$ cat config.mk
export PLATFORM = asap7
export DESIGN_NAME = fifo_wr_arbiter_flat
export DESIGN_NICKNAME = d
export VERILOG_FILES = /design/src/rtl/fifo_wr_arbiter_if.sv /design/src/rtl/fifo_wr_arbiter.sv /design/src/flat_wrapper.sv
export SDC_FILE = /design/constraint.sdc
export NUM_CORES = 1
export LEC_CHECK = 0
export BUFFER_PORTS_ARGS = -buffer_cell BUFx2_ASAP7_75t_R
export CORE_UTILIZATION = 49
export CORNER = BC
export CTS_BUF_LIST = BUFx16f_ASAP7_75t_R
export DETAILED_ROUTE_END_ITERATION = 16
export GPL_ROUTABILITY_DRIVEN = 0
export PLACE_DENSITY_LB_ADDON = 0.3
export SETUP_SLACK_MARGIN = 15.0
export SLEW_MARGIN = 20
export SYNTH_ARGS = -nofsm -noshare
export SYNTH_HDL_FRONTEND = slang
export SYNTH_SLANG_ARGS = --single-unit
export TNS_END_PERCENT = 10
$ cat constraint.sdc
# times in ps, capacitances in fF
create_clock -name clk_i -period 260 [get_ports clk_i]
set_input_delay 26 -clock clk_i [delete_from_list [all_inputs] [get_ports clk_i]]
set_output_delay 26 -clock clk_i [all_outputs]
set_load 5 [all_outputs]
$ cat src/rtl/fifo_wr_arbiter_if.sv
// -----------------------------------------------------------------------------
// fifo_wr_arbiter_if
// Groups the requester handshake bus and the FIFO write/status port used by
// fifo_wr_arbiter.
//
// Parameters: DWIDTH (data width), AWIDTH (FIFO address width), NREQ (requesters)
// Optional macro FIFO_WR_ARBITER_TAG_EN: widens fifo_data_o by $clog2(NREQ)
// bits to carry {src_index, data}.
//
// Handshake: a word moves from requester i when req_valid_i[i] && req_ready_o[i]
// are both high at a rising clock edge. A requester holds valid and data stable
// until accepted; ready may depend on valid.
//
// Modports:
//   master - the arbiter: consumes requests and FIFO status, drives ready,
//            the FIFO write port and grant.
//   slave  - the environment: requesters plus the FIFO.
// -----------------------------------------------------------------------------
interface fifo_wr_arbiter_if #(
  parameter int DWIDTH = 8,
  parameter int AWIDTH = 4,
  parameter int NREQ   = 4
);
  localparam int GW = (NREQ > 1) ? $clog2(NREQ) : 1;
`ifdef FIFO_WR_ARBITER_TAG_EN
  localparam int OWIDTH = DWIDTH + GW;
`else
  localparam int OWIDTH = DWIDTH;
`endif

  logic [NREQ-1:0]        req_valid_i;
  logic [NREQ-1:0]        req_last_i;
  logic [NREQ*DWIDTH-1:0] req_data_i;
  logic [NREQ-1:0]        req_ready_o;
  logic                   pkt_mode_i;
  logic                   fifo_wrreq_o;
  logic [OWIDTH-1:0]      fifo_data_o;
  logic                   fifo_full_i;
  logic [AWIDTH-1:0]      fifo_usedw_i;
  logic [GW-1:0]          grant_o;

  modport master (
    input  req_valid_i, req_last_i, req_data_i, pkt_mode_i,
    input  fifo_full_i, fifo_usedw_i,
    output req_ready_o, fifo_wrreq_o, fifo_data_o, grant_o
  );

  modport slave (
    output req_valid_i, req_last_i, req_data_i, pkt_mode_i,
    output fifo_full_i, fifo_usedw_i,
    input  req_ready_o, fifo_wrreq_o, fifo_data_o, grant_o
  );
endinterface

$ cat src/rtl/fifo_wr_arbiter.sv
// -----------------------------------------------------------------------------
// fifo_wr_arbiter
// Round-robin arbiter sharing the single write port of one single-clock FIFO
// among NREQ valid/ready requesters. The FIFO write request and data are
// registered (one cycle from accept to write edge). Acceptance is throttled on
// the FIFO fill level, counting the in-flight registered write, so a write is
// never issued into a full FIFO. Packet mode holds the grant on one requester
// until its last word.
//
// Ports:
//   clk_i    - clock
//   srst_i   - synchronous reset, active-high, highest priority
//   bus      - fifo_wr_arbiter_if.master: req_valid_i/req_last_i/req_data_i/
//              req_ready_o, pkt_mode_i, fifo_wrreq_o/fifo_data_o,
//              fifo_full_i/fifo_usedw_i, grant_o
//   state_o  - FSM state for observation (0 = IDLE, 1 = LOCKED)
//
// Optional macro FIFO_WR_ARBITER_TAG_EN: fifo_data_o = {src_index, data}.
// -----------------------------------------------------------------------------
module fifo_wr_arbiter #(
  parameter int DWIDTH = 8,
  parameter int AWIDTH = 4,
  parameter int NREQ   = 4
) (
  input  logic                   clk_i,
  input  logic                   srst_i,
  fifo_wr_arbiter_if.master      bus,
  output logic                   state_o
);
  localparam int GW = (NREQ > 1) ? $clog2(NREQ) : 1;
`ifdef FIFO_WR_ARBITER_TAG_EN
  localparam int OWIDTH = DWIDTH + GW;
`else
  localparam int OWIDTH = DWIDTH;
`endif
  localparam logic [AWIDTH:0]   FULL_FILL = (AWIDTH+1)'(2**AWIDTH);
  localparam logic [AWIDTH+1:0] DEPTH     = (AWIDTH+2)'(2**AWIDTH);

  // LOCKED also records that packet mode was sampled high when the lock began.
  typedef enum logic {IDLE = 1'b0, LOCKED = 1'b1} state_t;

  state_t            r_state;
  state_t            w_state_nxt;
  logic [GW-1:0]     r_rr_ptr;
  logic [GW-1:0]     r_lock_idx;
  logic [GW-1:0]     w_lock_nxt;
  logic              r_wrreq;
  logic [OWIDTH-1:0] r_data;
  logic [GW-1:0]     r_grant;

  logic [AWIDTH:0]   w_fill;
  logic [AWIDTH+1:0] w_sum;
  logic              w_space_ok;
  logic [GW-1:0]     w_sel;
  logic [GW-1:0]     w_cand;
  logic [NREQ-1:0]   w_ready;
  logic              w_xfer;
  logic [DWIDTH-1:0] w_din;
  logic [OWIDTH-1:0] w_wdata;

  // usedw wraps to 0 when full, so full is folded back in as 2**AWIDTH.
  // Concurrent reads are ignored: freed space is seen one cycle later.
  always_comb begin
    w_fill     = bus.fifo_full_i ? FULL_FILL : {1'b0, bus.fifo_usedw_i};
    w_sum      = {1'b0, w_fill} + {{(AWIDTH+1){1'b0}}, r_wrreq};
    w_space_ok = (w_sum < DEPTH);
  end

  // Selection: scan from rr_ptr+NREQ down to rr_ptr+1 so the last hit, the
  // nearest one after rr_ptr, wins. LOCKED pins the selection to lock_idx.
  always_comb begin
    w_sel  = r_rr_ptr;
    w_cand = '0;
    if (r_state == LOCKED) begin
      w_sel = r_lock_idx;
    end else begin
      for (int k = NREQ; k >= 1; k--) begin
        w_cand = GW'((int'(r_rr_ptr) + k) % NREQ);
        if (bus.req_valid_i[w_cand]) w_sel = w_cand;
      end
    end
  end

  always_comb begin
    w_ready = '0;
    if (w_space_ok && bus.req_valid_i[w_sel]) w_ready[w_sel] = 1'b1;
    w_xfer = |w_ready;
  end

  always_comb begin
    w_din = '0;
    for (int i = 0; i < NREQ; i++) begin
      if (w_sel == GW'(i)) w_din = bus.req_data_i[i*DWIDTH +: DWIDTH];
    end
`ifdef FIFO_WR_ARBITER_TAG_EN
    w_wdata = {w_sel, w_din};
`else
    w_wdata = w_din;
`endif
  end

  // FSM next state
  always_comb begin
    w_state_nxt = r_state;
    w_lock_nxt  = r_lock_idx;
    case (r_state)
      IDLE: begin
        if (w_xfer && bus.pkt_mode_i && !bus.req_last_i[w_sel]) begin
          w_state_nxt = LOCKED;
          w_lock_nxt  = w_sel;
        end
      end
      LOCKED: begin
        if (w_xfer && bus.req_last_i[w_sel]) w_state_nxt = IDLE;
      end
      default: w_state_nxt = IDLE;
    endcase
  end

  always_ff @(posedge clk_i) begin
    if (srst_i) begin
      r_state    <= IDLE;
      r_lock_idx <= '0;
      r_rr_ptr   <= GW'(NREQ - 1);
      r_wrreq    <= 1'b0;
      r_data     <= '0;
      r_grant    <= '0;
    end else begin
      r_state    <= w_state_nxt;
      r_lock_idx <= w_lock_nxt;
      r_wrreq    <= w_xfer;
      if (w_xfer) begin
        r_data   <= w_wdata;
        r_grant  <= w_sel;
        r_rr_ptr <= w_sel;
      end
    end
  end

  assign bus.req_ready_o  = w_ready;
  assign bus.fifo_wrreq_o = r_wrreq;
  assign bus.fifo_data_o  = r_data;
  assign bus.grant_o      = r_grant;
  assign state_o          = (r_state == LOCKED);
endmodule

$ cat src/flat_wrapper.sv
// flat-port wrapper written by rule: the top's interface ports become plain ports
module fifo_wr_arbiter_flat 
#(
  parameter int DWIDTH = 8,
  parameter int AWIDTH = 4,
  parameter int NREQ   = 4
)
  (clk_i, srst_i, state_o, bus_req_valid_i, bus_req_last_i, bus_req_data_i, bus_pkt_mode_i, bus_fifo_full_i, bus_fifo_usedw_i, bus_req_ready_o, bus_fifo_wrreq_o, bus_fifo_data_o, bus_grant_o);
  fifo_wr_arbiter_if #(.DWIDTH(DWIDTH), .AWIDTH(AWIDTH), .NREQ(NREQ)) bus_i ();
  input  logic clk_i;
  input  logic srst_i;
  output logic state_o;
  input wire logic [$bits(bus_i.req_valid_i)-1:0] bus_req_valid_i;
  input wire logic [$bits(bus_i.req_last_i)-1:0] bus_req_last_i;
  input wire logic [$bits(bus_i.req_data_i)-1:0] bus_req_data_i;
  input wire logic [$bits(bus_i.pkt_mode_i)-1:0] bus_pkt_mode_i;
  input wire logic [$bits(bus_i.fifo_full_i)-1:0] bus_fifo_full_i;
  input wire logic [$bits(bus_i.fifo_usedw_i)-1:0] bus_fifo_usedw_i;
  output wire logic [$bits(bus_i.req_ready_o)-1:0] bus_req_ready_o;
  output wire logic [$bits(bus_i.fifo_wrreq_o)-1:0] bus_fifo_wrreq_o;
  output wire logic [$bits(bus_i.fifo_data_o)-1:0] bus_fifo_data_o;
  output wire logic [$bits(bus_i.grant_o)-1:0] bus_grant_o;
  assign bus_i.req_valid_i = bus_req_valid_i;
  assign bus_i.req_last_i = bus_req_last_i;
  assign bus_i.req_data_i = bus_req_data_i;
  assign bus_i.pkt_mode_i = bus_pkt_mode_i;
  assign bus_i.fifo_full_i = bus_fifo_full_i;
  assign bus_i.fifo_usedw_i = bus_fifo_usedw_i;
  assign bus_req_ready_o = bus_i.req_ready_o;
  assign bus_fifo_wrreq_o = bus_i.fifo_wrreq_o;
  assign bus_fifo_data_o = bus_i.fifo_data_o;
  assign bus_grant_o = bus_i.grant_o;
  fifo_wr_arbiter #(.DWIDTH(DWIDTH), .AWIDTH(AWIDTH), .NREQ(NREQ)) u_core (.clk_i(clk_i), .srst_i(srst_i), .bus(bus_i), .state_o(state_o));
endmodule
Word-level counts from Yosys, hierarchy flattened:

Cells that the tools add are included.

* bits of input ports: 48
* output and inout port bits: 16
* register bits: 16
* logic and storage cells: 59

* reductions and logical operators: 9
* mux-type cells: 28
* $add $sub $neg: 5
* bitwise operators: 1
* $lt $le $gt $ge: 7
* equal/unequal tests: 3

Operators by type and width (number)
* $mux W8: 4
* $lt A2 B3 Y1 const B: 5
* $bmux W1 S2: 6
* $mux W2: 5
* $mux W1: 9
* $add A5 B1 Y6: 1
* $lt A6 B5 Y1 const B: 1
* $logic_and A1 B1 Y1: 5
* $mux W5: 1
* $add A2 B1 Y2 const B: 2
* $add A2 B2 Y2 const B: 2
* $eq A2 B2 Y1 const B: 2
* $mux W4: 1
* $reduce_or A4 Y1: 1
* $demux W1 S2: 1
* $eq A2 B1 Y1 const B: 1
* $ge A2 B1 Y1 const B: 1
* $logic_not A2 Y1: 1
* $pmux W1 S2: 1
* $reduce_and A2 Y1: 1
* $logic_not A1 Y1: 1
* $not A1 Y1: 1

Longest topological paths before layout:

Gate-level depths: netlist (run 1).

* depth after elaboration: 18
* depth in mapped cells: 10
* gate-level depth less buffers: 8

Worst setup path after synthesis (run 1):

No wires, ideal clock.

* path type: register to output
* start: reg u_core.r_rr_ptr[0]
* end: out bus_req_ready_o[0]
* cell stages (with the launch flop): 9
* data arrival time: 206.5 ps
* path slack: 27.5 ps
* data required time: 234.0 ps
* path buffers: 1
* cells stage by stage: DFFHQNx1 > BUFx6f > NOR2x1 > AO32x1 > OR3x1 > OA22x2 > AO21x1 > OA21x2 > AND3x1

* longest elaborated chain between the ends: 13
* elaborated cells on any way between the ends: 26
* those cells by class: 4 x add/sub; 2 x order compare; 18 x mux; 2 x reduce/logical

RTL lines
* start, declared: line fifo_wr_arbiter.sv:44 `logic [GW-1:0] r_rr_ptr;`
* start signal, assigned: line fifo_wr_arbiter.sv:124 `r_rr_ptr <= GW'(NREQ - 1);`
* start signal, assigned: line fifo_wr_arbiter.sv:135 `r_rr_ptr <= w_sel;`
* $add A2 B1 Y2: line fifo_wr_arbiter.sv:78 `w_cand = GW'((int'(r_rr_ptr) + k) % NREQ);`
* $bmux W1 S2: line fifo_wr_arbiter.sv:79 `if (bus.req_valid_i[w_cand]) w_sel = w_cand;`
* $mux W1 (implied by the code): line fifo_wr_arbiter.sv:79
* $mux W2 (3 in series): line fifo_wr_arbiter.sv:79
* $mux W2 (*): line fifo_wr_arbiter.sv:79
* $mux W2 (*): line fifo_wr_arbiter.sv:74 `if (r_state == LOCKED) begin`
* $lt A2 B3 Y1 (implied by the code) / $ge A2 B1 Y1 (equally long branches): line fifo_wr_arbiter.sv:86 `if (w_space_ok && bus.req_valid_i[w_sel]) w_ready[w_sel] = 1'b1;`
* $logic_and A1 B1 Y1 (implied by the code): line fifo_wr_arbiter.sv:86
* $mux W1 (implied by the code): line fifo_wr_arbiter.sv:86
* $demux W1 S2: line fifo_wr_arbiter.sv:86
* $mux W4 (*): line fifo_wr_arbiter.sv:86
* end, declared: line flat_wrapper.sv:19 `output wire logic [$bits(bus_i.req_ready_o)-1:0] bus_req_ready_o;`

Mark *: on every way between the ends. The rest lies on a longest branch, timed or not. The select of a mux whose other input is x is not followed.

Final worst setup path (run 1):

* start: reg u_core.r_rr_ptr[1]
* end: out bus_req_ready_o[3]

Same word-level chain as after synthesis.

==> results of run 1 <==
## power breakdown
group	switching, W	internal [W]
clock	0.0000414	0.000106
combinational	0.000174	0.000178
sequential	0.0000140	0.000130
total	0.000229	0.000414
## per-stage QoR
| step | setup TNS (ps) | setup slack [ps] | cell area [µm²] | utilization |
|---|---|---|---|---|
| final | -2.39 | -1.12 | 26.2 | 0.716 |
| after CTS | -1.20 | -0.520 | 26.1 | 0.713 |
| after floorplan | 0 | 27.5 | 18.8 | - |
| after global placement | 0 | 13.3 | 24.7 | 0.677 |
| after global routing | -16.7 | -5.78 | 26.2 | 0.716 |
| after detailed placement | 0 | 9.91 | 24.7 | 0.677 |
## per-layer routing
layer / GRT usage / wire length (µm) / vias to the layer above / part of all wire
M5: 0.0329 / 28 / 0 / 0.062
M3: 0.172 / 203 / 147 / 0.45
M7: 0 / 0 / - / 0
M4: 0.0399 / 59 / 33 / 0.13
M6: 0 / 0 / 0 / 0
M2: 0.170 / 157 / 883 / 0.35
M1: - / - / 735 / -
## worst paths after layout
kind / from / end / cells after the start
setup / recovery: u_core.r_rr_ptr[1] / bus_req_ready_o[3] / 9
hold reg to reg: u_core.bus.fifo_data_o[1] / u_core.bus.fifo_data_o[1] / 2
setup reg to reg: u_core.r_rr_ptr[1] / u_core.r_lock_idx[0] / 9
hold / removal: bus_pkt_mode_i / u_core.r_lock_idx[1] / 3
## worst max-delay path, delay by kind of cell (launching register included)
family	cells	cell delay, ps
flops	1	46
compound gates	4	84
simple gates	2	42
buf+inv	3	33
## state kept, by name (all words and copies together) (netlist names)
signal / count
u_core.r_rr_ptr: 2
u_core.state_o: 1
u_core.bus.fifo_wrreq_o: 1
u_core.r_lock_idx: 2
u_core.bus.grant_o: 2
u_core.bus.fifo_data_o: 8
## cell usage after synthesis (2+ instances only)
cell type | instances | area [µm²]
INVx1 | 18 | 0.787
DFFHQNx1 | 16 | 4.67
OA21x2 | 3 | 0.306
NOR2x1 | 13 | 1.14
OA22x2 | 2 | 0.292
AO21x1 | 8 | 0.700
AND2x2 | 40 | 3.50
OAI22x1 | 3 | 0.437
OR3x1 | 18 | 1.57
OA211x2 | 3 | 0.350
BUFx3 | 2 | 0.175
BUFx2 | 7 | 0.510
AND5x1 | 3 | 0.350
BUFx6f | 2 | 0.292
AND3x1 | 5 | 0.437
AO32x1 | 10 | 1.17
NAND2x1 | 5 | 0.437
## kinds of logic after synthesis
family          synth area share
flops                      0.248
compound gates             0.218
simple gates               0.433
buf+inv                    0.101
## area by class of cell
class	instances	area share
clock buffers	3	0.0368
clock inverters	1	0.00223
inverters	20	0.0351
multi-input cells	125	0.469
flip-flops and latches	16	0.179
well taps	44	0.0490
repair buffers	78	0.230
## timing repair
action | CTS | global route
setup endpoints to repair | 4 | 8
pin swaps | 5 | 6
resized for setup | 4 | 0
setup buffers | 3 | 1
==> out/metrics.yaml, run 1 <==
synthesis:
  synth_cell_types: 31
  synth_ff_type: "DFFHQNx1"
  ys_warn_count: 1
  syn_nets: 220
  async_flop_share: 0
  synth_area_um2: 18.8
  ys_ff_latch: 16
  syn_avg_cell_area_um2: 0.109
  netlist_instances: 172
  synth_seq_area_share: 0.248
sta:
  hold_viol: 0
  grt_setup_unrepaired: "true"
  setup_viol: 3
  skew_ps: 1.27
  fmax_ghz: 3.83
  worst_slack_ps: -1.12
  slew_violations: 0
  fin_crit_sh: 1.00
  tightest_slew_ps: 53.2
  fin_crit_ps: 261
  relSlewSlack: 0.834
  hold_slack_ps: 30.0
worst_setup_path:
  cp_slowest_cell: "DFFHQNx2"
  end_kind: "output port"
  path_class: "reg2out"
  worstPathMaxFanout: 4
  setup.worst_path.start_class: "flip-flop"
  cp_slowest_stage_delay_ps: 46
  path_common_cell: "OR3x1"
  regToRegSetupSlack_ps: 19
  cp_cell_sequence: "INVx2, AO32x1, OR3x1, OA22x2, AO21x1, OAI21x1, OR3x1, INVx1, BUFx3"
  worstPathArrival_ps: 235
  worst_ep_required_time_ps: 234
grt:
  grt_max_degree: 21
  grt.overflow.total: 0
  first_global_vias: 1799
  grt_pass1_wl_um: 744
  grt_usage: 0.0848
power_and_ir_drop:
  total_power_w: 0.000643
  leakagePower_nw: 17.9
  ir_worst_vdd_mv: 9.43
  power_per_cell_area_nw_per_um2: 24600
cts:
  holdBufCountCts: 0
  cts.path.max_buffers: 2
  clk_pin_slew_ps: 8
  root_buffer: "BUFx16f"
  clock_latency_ps: 28
  cts_made_buffers: 3
  cts_tree: "built"
  cts.htree.levels: 1
  cts_sinks: 16
finish:
  antennaDiodeCount: 0
  mostFrequentLayoutCell: "BUFx2"
  area_growth_pct: 39.0
  fin_cells: 287
  layout_common_cells: "BUFx2, AND2x2, INVx1, OR3x1, BUFx3"
  nFillCells: 209
  drive_gt1_frac: 0.556
  regArea_um2: 4.68
  nets: 292
  multi_input_area_um2: 12.3
detailed_routing:
  wl_um: 449
  drt_iter0_markers: 31
  drc: 0
  routed_via_density: 6.26
  via_count: 1798
  drtAntennaViolNets: 0
  wl_per_cell_um: 1.56
  drtPass1Iterations: 2
floorplan:
  start_util: 0.515
  io_pins: 64
  die_width_um: 8.20
  die_y_um: 8.20
  rows: 22
  die_area_um2: 67.2
  core_um2: 36.6
outcome:
  violations: "setup timing"
  outcome: "finished, violations left"
min_path:
  hold_path.class: "in2reg"
placement:
  dp_hpwl_um: 362
  placed_cells: 279
  io_buffer_count: 63
flow_run:
  cap_violations: 0
Power figures use the tool's default switching activity.
==> inputs of run 2 (changes only) <==
--- a/config.mk
+++ b/config.mk
@@ -9,10 +9,11 @@
 export CORE_UTILIZATION = 49
 export CORNER = BC
 export CTS_BUF_LIST = BUFx16f_ASAP7_75t_R
+export CTS_CLUSTER_DIAMETER = 20
 export DETAILED_ROUTE_END_ITERATION = 16
 export GPL_ROUTABILITY_DRIVEN = 0
 export PLACE_DENSITY_LB_ADDON = 0.3
-export SETUP_SLACK_MARGIN = 15.0
+export SETUP_SLACK_MARGIN = 30.0
 export SLEW_MARGIN = 20
 export SYNTH_ARGS = -nofsm -noshare
 export SYNTH_HDL_FRONTEND = slang
==> run 2 against run 1 <==
Cell count is the same. Global-route usage is essentially flat. Register-to-register slack barely moved. Routed wire length up 0.45%. Critical path type unchanged. Total power is essentially flat. Via count grew 0.44%. The flow still finishes with violations (setup timing).
==> out/metrics.yaml, run 2 (same netlist as run 1, synthesis figures left out) <==
cts:
  clock_latency_ps: 28  # about the same
  cts.path.max_buffers: 2  # unchanged
  root_buffer: "BUFx16f"
  cts.htree.levels: 1  # unchanged
  cts_sinks: 16  # unchanged
  clk_pin_slew_ps: 8  # about the same
  cts_made_buffers: 3  # unchanged
  cts_tree: "built"
  holdBufCountCts: 0  # unchanged
detailed_routing:
  wl_um: 451  # +0.45%
  drc: 0  # unchanged
  via_count: 1806  # +0.44%
  drtPass1Iterations: 3  # +1
  routed_via_density: 6.29  # +0.44%
  drtAntennaViolNets: 0  # unchanged
  wl_per_cell_um: 1.57  # +0.45%
  drt_iter0_markers: 44  # +42%
sta:
  hold_viol: 0  # unchanged
  slew_violations: 0  # unchanged
  relSlewSlack: 0.834  # about the same
  setup_viol: 3  # unchanged
  fin_crit_sh: 1.00  # about the same
  grt_setup_unrepaired: "true"
  fin_crit_ps: 261  # -0.00982 ps
  skew_ps: 1.27  # +0.00245 ps
  worst_slack_ps: -1.11  # +0.00982 ps
  tightest_slew_ps: 53.2  # +0.00336 ps
  fmax_ghz: 3.83  # about the same
power_and_ir_drop:
  pwr-share-comb: 0.547  # about the same
  internal_power_w: 0.000414  # about the same
  power_per_cell_area_nw_per_um2: 24600  # about the same
  leakagePower_nw: 17.9  # about the same
  power_frac_clock: 0.230  # about the same
  p_seq_frac: 0.223  # about the same
  p_sw_frac: 0.357  # about the same
  total_power_w: 0.000643  # about the same
  p_switching_w: 0.000230  # +0.11%
  ir_worst_vdd_mv: 9.44  # about the same
worst_setup_path:
  path_class: "reg2out"
  worst_ep_required_time_ps: 234  # about the same
  worstPathArrival_ps: 235  # about the same
  worstPathMaxFanout: 4  # unchanged
  end_kind: "output port"
  setup.worst_path.start_class: "flip-flop"
  regToRegSetupSlack_ps: 18  # about the same
finish:
  layout_common_cells: "BUFx2, AND2x2, INVx1, OR3x1, BUFx3"
  largest_reg_flops: 8  # unchanged
  nFillCells: 209  # unchanged
  design_area_um2: 26.2  # unchanged
  nets: 292  # unchanged
  fin_cells: 287  # unchanged
  antennaDiodeCount: 0  # unchanged
  drive_gt1_frac: 0.556  # unchanged
  area_growth_pct: 39.0  # unchanged
  mostFrequentLayoutCell: "BUFx2"
min_path:
  hold_path.class: "in2reg"
placement:
  pre_cts_ws_ps: 9.91  # unchanged
  io_buffer_count: 63  # unchanged
  placed_cells: 279  # unchanged
  place_area_um2: 24.7  # unchanged
  dp_hpwl_um: 362  # unchanged
grt:
  first_global_vias: 1799  # unchanged
  grt_pass1_wl_um: 746  # +0.27%
  use_m3: 0.172  # unchanged
  globalRoutem4Util: 0.0399  # unchanged
  grt_max_degree: 21  # unchanged
  grt_usage: 0.0849  # +0.000108
  grt_busiest_layer: "M3"
  use_m2: 0.171  # +0.000556
  grt.overflow.total: 0  # unchanged
floorplan:
  die_y_um: 8.20  # unchanged
  core_um2: 36.6  # unchanged
  io_pins: 64  # unchanged
  rows: 22  # unchanged
  die_area_um2: 67.2  # unchanged
  die_width_um: 8.20  # unchanged
  start_util: 0.515  # unchanged
outcome:
  violations: "setup timing"
  outcome: "finished, violations left"
flow_run:
  cap_violations: 0  # unchanged
-- run 2: cell counts in the layout (fill, tap and decap cells not counted) --
Identical to the previous run, type by type.
-- run 2: path summary, 6_finish.rpt --
| path | from | end | cells past startpoint |
|---|---|---|---|
| min | bus_pkt_mode_i | u_core.r_lock_idx[1] | 3 |
| max reg2reg | u_core.r_rr_ptr[1] | u_core.r_lock_idx[0] | 9 |
| min reg2reg | u_core.bus.fifo_data_o[1] | u_core.bus.fifo_data_o[1] | 2 |
| max | u_core.r_rr_ptr[1] | bus_req_ready_o[3] | 9 |
-- run 2: area by class of cell --
type                       instances  area (µm²)  share of cell area
clock inverter                     1      0.0583             0.00223
clock buffer                       3       0.962              0.0368
multi-input combinational        125        12.3               0.469
timing repair buffer              78        6.01               0.230
inverter                          20       0.919              0.0351
tap                               44        1.28              0.0490
sequential                        16        4.68               0.179
-- run 2: metrics by stage --
step	utilization	setup TNS, ps	hold WS, ps
after floorplan	-	0	32.7
after global placement	0.677	0	49.5
after detailed placement	0.677	0	49.7
after CTS	0.713	-1.20	29.4
after global routing	0.716	-16.7	29.9
final	0.716	-2.32	30.0
-- run 2: repair_timing --
| action | in CTS | in global routing |
|---|---|---|
| hold endpoints to repair | 0 | 0 |
| resized for setup | 4 | 0 |
| pin swaps | 9 | 7 |
| setup buffers | 3 | 1 |
| gates cloned | 0 | 0 |
| endpoints found under the setup margin | 17 | 18 |
-- run 2: power groups by stage --
| stage | clock network [W] | registers [W] | logic [W] |
|---|---|---|---|
| after global placement | 0 | 0.000145 | 0.000338 |
| after detailed placement | 0 | 0.000146 | 0.000340 |
| after CTS | 0.000148 | 0.000144 | 0.000350 |
| after global routing | 0.000151 | 0.000145 | 0.000366 |
| after floorplan | 0 | 0.000142 | 0.000277 |
| final | 0.000148 | 0.000144 | 0.000352 |
-- run 2: metal layers --
layer / wire length [µm] / share of wire
M2: 158 / 0.35
M3: 204 / 0.45
M4: 59 / 0.13
M5: 28 / 0.062
M6: 0 / 0
M7: 0 / 0
-- run 2: critical path, cell delays in order (launching register included) --
cell	delay, ps
DFFHQNx2	46
INVx2	11
AO32x1	28
OR3x1	27
OA22x2	23
AO21x1	19
OAI21x1	14
OR3x1	15
INVx1	6
BUFx3	16
==> inputs of run 3 (changes only) <==
==> constraint.sdc (replaced) <==
# times in ps, capacitances in fF
create_clock -name clk_i -period 260 [get_ports clk_i]
set_input_delay 13 -clock clk_i [delete_from_list [all_inputs] [get_ports clk_i]]
set_output_delay 13 -clock clk_i [all_outputs]
set_load 5 [all_outputs]
==> run 3 against run 2 <==
The run now ends clean. Hold slack worse by 13 ps. Via count grew 1.2%. Cell count is 0.70% lower. Global-route usage increased by 0.38 points. Die area unchanged. Maximum frequency rose by 3.1%. Sequential share of layout area rose by 0.11 points. Worst setup slack improved by 7.8 ps. Flip-flop and latch count unchanged. Sequential power hardly changed. Routed wire length up 3.3%. Clock-buffer cell count stayed put. Largest power group unchanged.
==> out/metrics.yaml, run 3 (same netlist as run 1, synthesis figures left out) <==
sta:
  slew_violations: 0  # unchanged
  grt_setup_unrepaired: "true"
  skew_ps: 1.04  # -0.225 ps
  tightest_slew_ps: 51.9  # -1.30 ps
  fmax_ghz: 3.95  # +3.1%
  tns_ps: 0  # +2.32 ps
  setup_viol: 0  # -3
  relSlewSlack: 0.838  # +0.00406
  fin_crit_ps: 253  # -7.75 ps
  fin_crit_sh: 0.974  # -0.0298
  hold_viol: 0  # unchanged
worst_setup_path:
  setup.worst_path.start_class: "flip-flop"
  worstPathMaxFanout: 4  # unchanged
  regToRegSetupSlack_ps: 18  # about the same
  rr_endpoint: "u_core.r_lock_idx[1]"
  path_class: "reg2out"
  worstPathArrival_ps: 240  # +5 ps
  reg2reg_from: "u_core.r_rr_ptr[1]"
  worst_ep_required_time_ps: 247  # +13 ps
  end_kind: "output port"
  rr_worst_depth: 9  # unchanged
grt:
  grt.overflow.total: 0  # unchanged
  first_global_vias: 1745  # -3.0%
  grt_pass1_wl_um: 763  # +2.3%
  grt_max_degree: 20  # -4.8%
  grt_usage: 0.0887  # +0.00382
detailed_routing:
  drc: 0  # unchanged
  routed_via_density: 6.41  # +1.9%
  drt_iter0_markers: 24  # -45%
  via_count: 1828  # +1.2%
  wl_per_cell_um: 1.64  # +4.1%
  wl_um: 466  # +3.3%
  drtPass1Iterations: 3  # unchanged
  drtAntennaViolNets: 0  # unchanged
cts:
  root_buffer: "BUFx16f"
  cts.path.max_buffers: 2  # unchanged
  cts_sinks: 16  # unchanged
  cts_tree: "built"
  cts_made_buffers: 3  # unchanged
  cts.htree.levels: 1  # unchanged
  clock_latency_ps: 28  # about the same
  clk_pin_slew_ps: 7  # about the same
min_path:
  hold_start: "srst_i"
  holdPathEnd: "u_core.r_rr_ptr[1]"
  hold_path.class: "in2reg"
  hold-path-cell-count: 2  # -1
finish:
  fin_cells: 285  # -0.70%
  nets: 290  # -0.68%
  final_util: 0.709  # -0.00678
  largest_reg_flops: 8  # unchanged
  antennaDiodeCount: 0  # unchanged
  nFillCells: 229  # +9.6%
  area_growth_pct: 37.7
  layout_common_cells: "BUFx2, AND2x2, INVx1, OR3x1, DFFHQNx1"
  drive_gt1_frac: 0.548  # -0.00784
  mostFrequentLayoutCell: "BUFx2"
power_and_ir_drop:
  power_per_cell_area_nw_per_um2: 24700  # +0.38%
  ir_worst_vdd_mv: 9.58  # +1.5%
  total_power_w: 0.000640  # -0.57%
  leakagePower_nw: 17.6  # -1.4%
floorplan:
  die_y_um: 8.20  # unchanged
  core_um2: 36.6  # unchanged
  die_width_um: 8.20  # unchanged
  io_pins: 64  # unchanged
  start_util: 0.515  # unchanged
  die_area_um2: 67.2  # unchanged
  rows: 22  # unchanged
placement:
  dp_hpwl_um: 360  # -0.55%
  placed_cells: 277  # -0.72%
  io_buffer_count: 63  # unchanged
outcome:
  outcome: "finished, final reports clean"
flow_run:
  cap_violations: 0  # unchanged
run 3: how the worst max path moves through the flow:
stage                             from                        end  slack, ps  depth (start not counted)
global placement    u_core.r_rr_ptr[1]         bus_req_ready_o[3]         21                          9
global route        u_core.r_rr_ptr[1]         bus_req_ready_o[2]          2                          8
CTS                 u_core.r_rr_ptr[1]         bus_req_ready_o[2]          9                          8
floorplan           u_core.r_rr_ptr[0]  u_core.bus.fifo_data_o[5]         30                          9
detailed placement  u_core.r_rr_ptr[1]      u_core.bus.grant_o[0]         19                          8
finish              u_core.r_rr_ptr[1]         bus_req_ready_o[2]          7                          8
run 3: metal layers:
layer | GRT usage | wire length, µm
M2 | 0.184 | 160
M3 | 0.178 | 213
M4 | 0.0405 | 64
M5 | 0.0309 | 28
M6 | 0 | 0
M7 | 0 | 0
run 3: cell type report:
type                    count  area (µm²)  share of cell area
inverters                  20       0.933              0.0360
multi-input cells         125        12.3               0.473
repair buffers             76        5.76               0.222
well taps                  44        1.28              0.0495
flip-flops and latches     16        4.67               0.180
clock inverters             1      0.0583             0.00225
clock buffers               3       0.962              0.0371
run 3: timing repair:
| item | CTS | global route |
|---|---|---|
| pin swaps | 5 | 3 |
| endpoints found under the setup margin | 14 | 19 |
| hold endpoints to repair | 0 | 0 |
| setup buffers | 4 | 0 |
| gates resized for setup | 2 | 0 |
| hold buffers | 0 | 0 |
run 3: stage by stage:
stage	hold slack [ps]	worst slack [ps]	area (µm²)
final	16.8	6.64	25.9
after global routing	16.8	2.34	25.9
after CTS	15.5	9.01	25.9
after detailed placement	45.2	19.3	24.5
after global placement	45.5	20.7	24.5
after floorplan	19.7	29.7	18.8
run 3: report_power, final:
part / total (W) / leakage (nW) / internal, W / switching [W]
combinational: 0.000350 / 14.0 / 0.000173 / 0.000176
sequential: 0.000144 / 2.55 / 0.000129 / 0.0000146
clock: 0.000146 / 1.01 / 0.000106 / 0.0000400
total: 0.000640 / 17.6 / 0.000409 / 0.000231
run 3: critical path: stages, from the launching register on:
cell	delay, ps
DFFHQNx1	47
INVx2	12
AO32x1	27
OR3x1	26
OA22x2	24
AO21x1	20
OA21x2	23
AND3x1	14
BUFx3	17
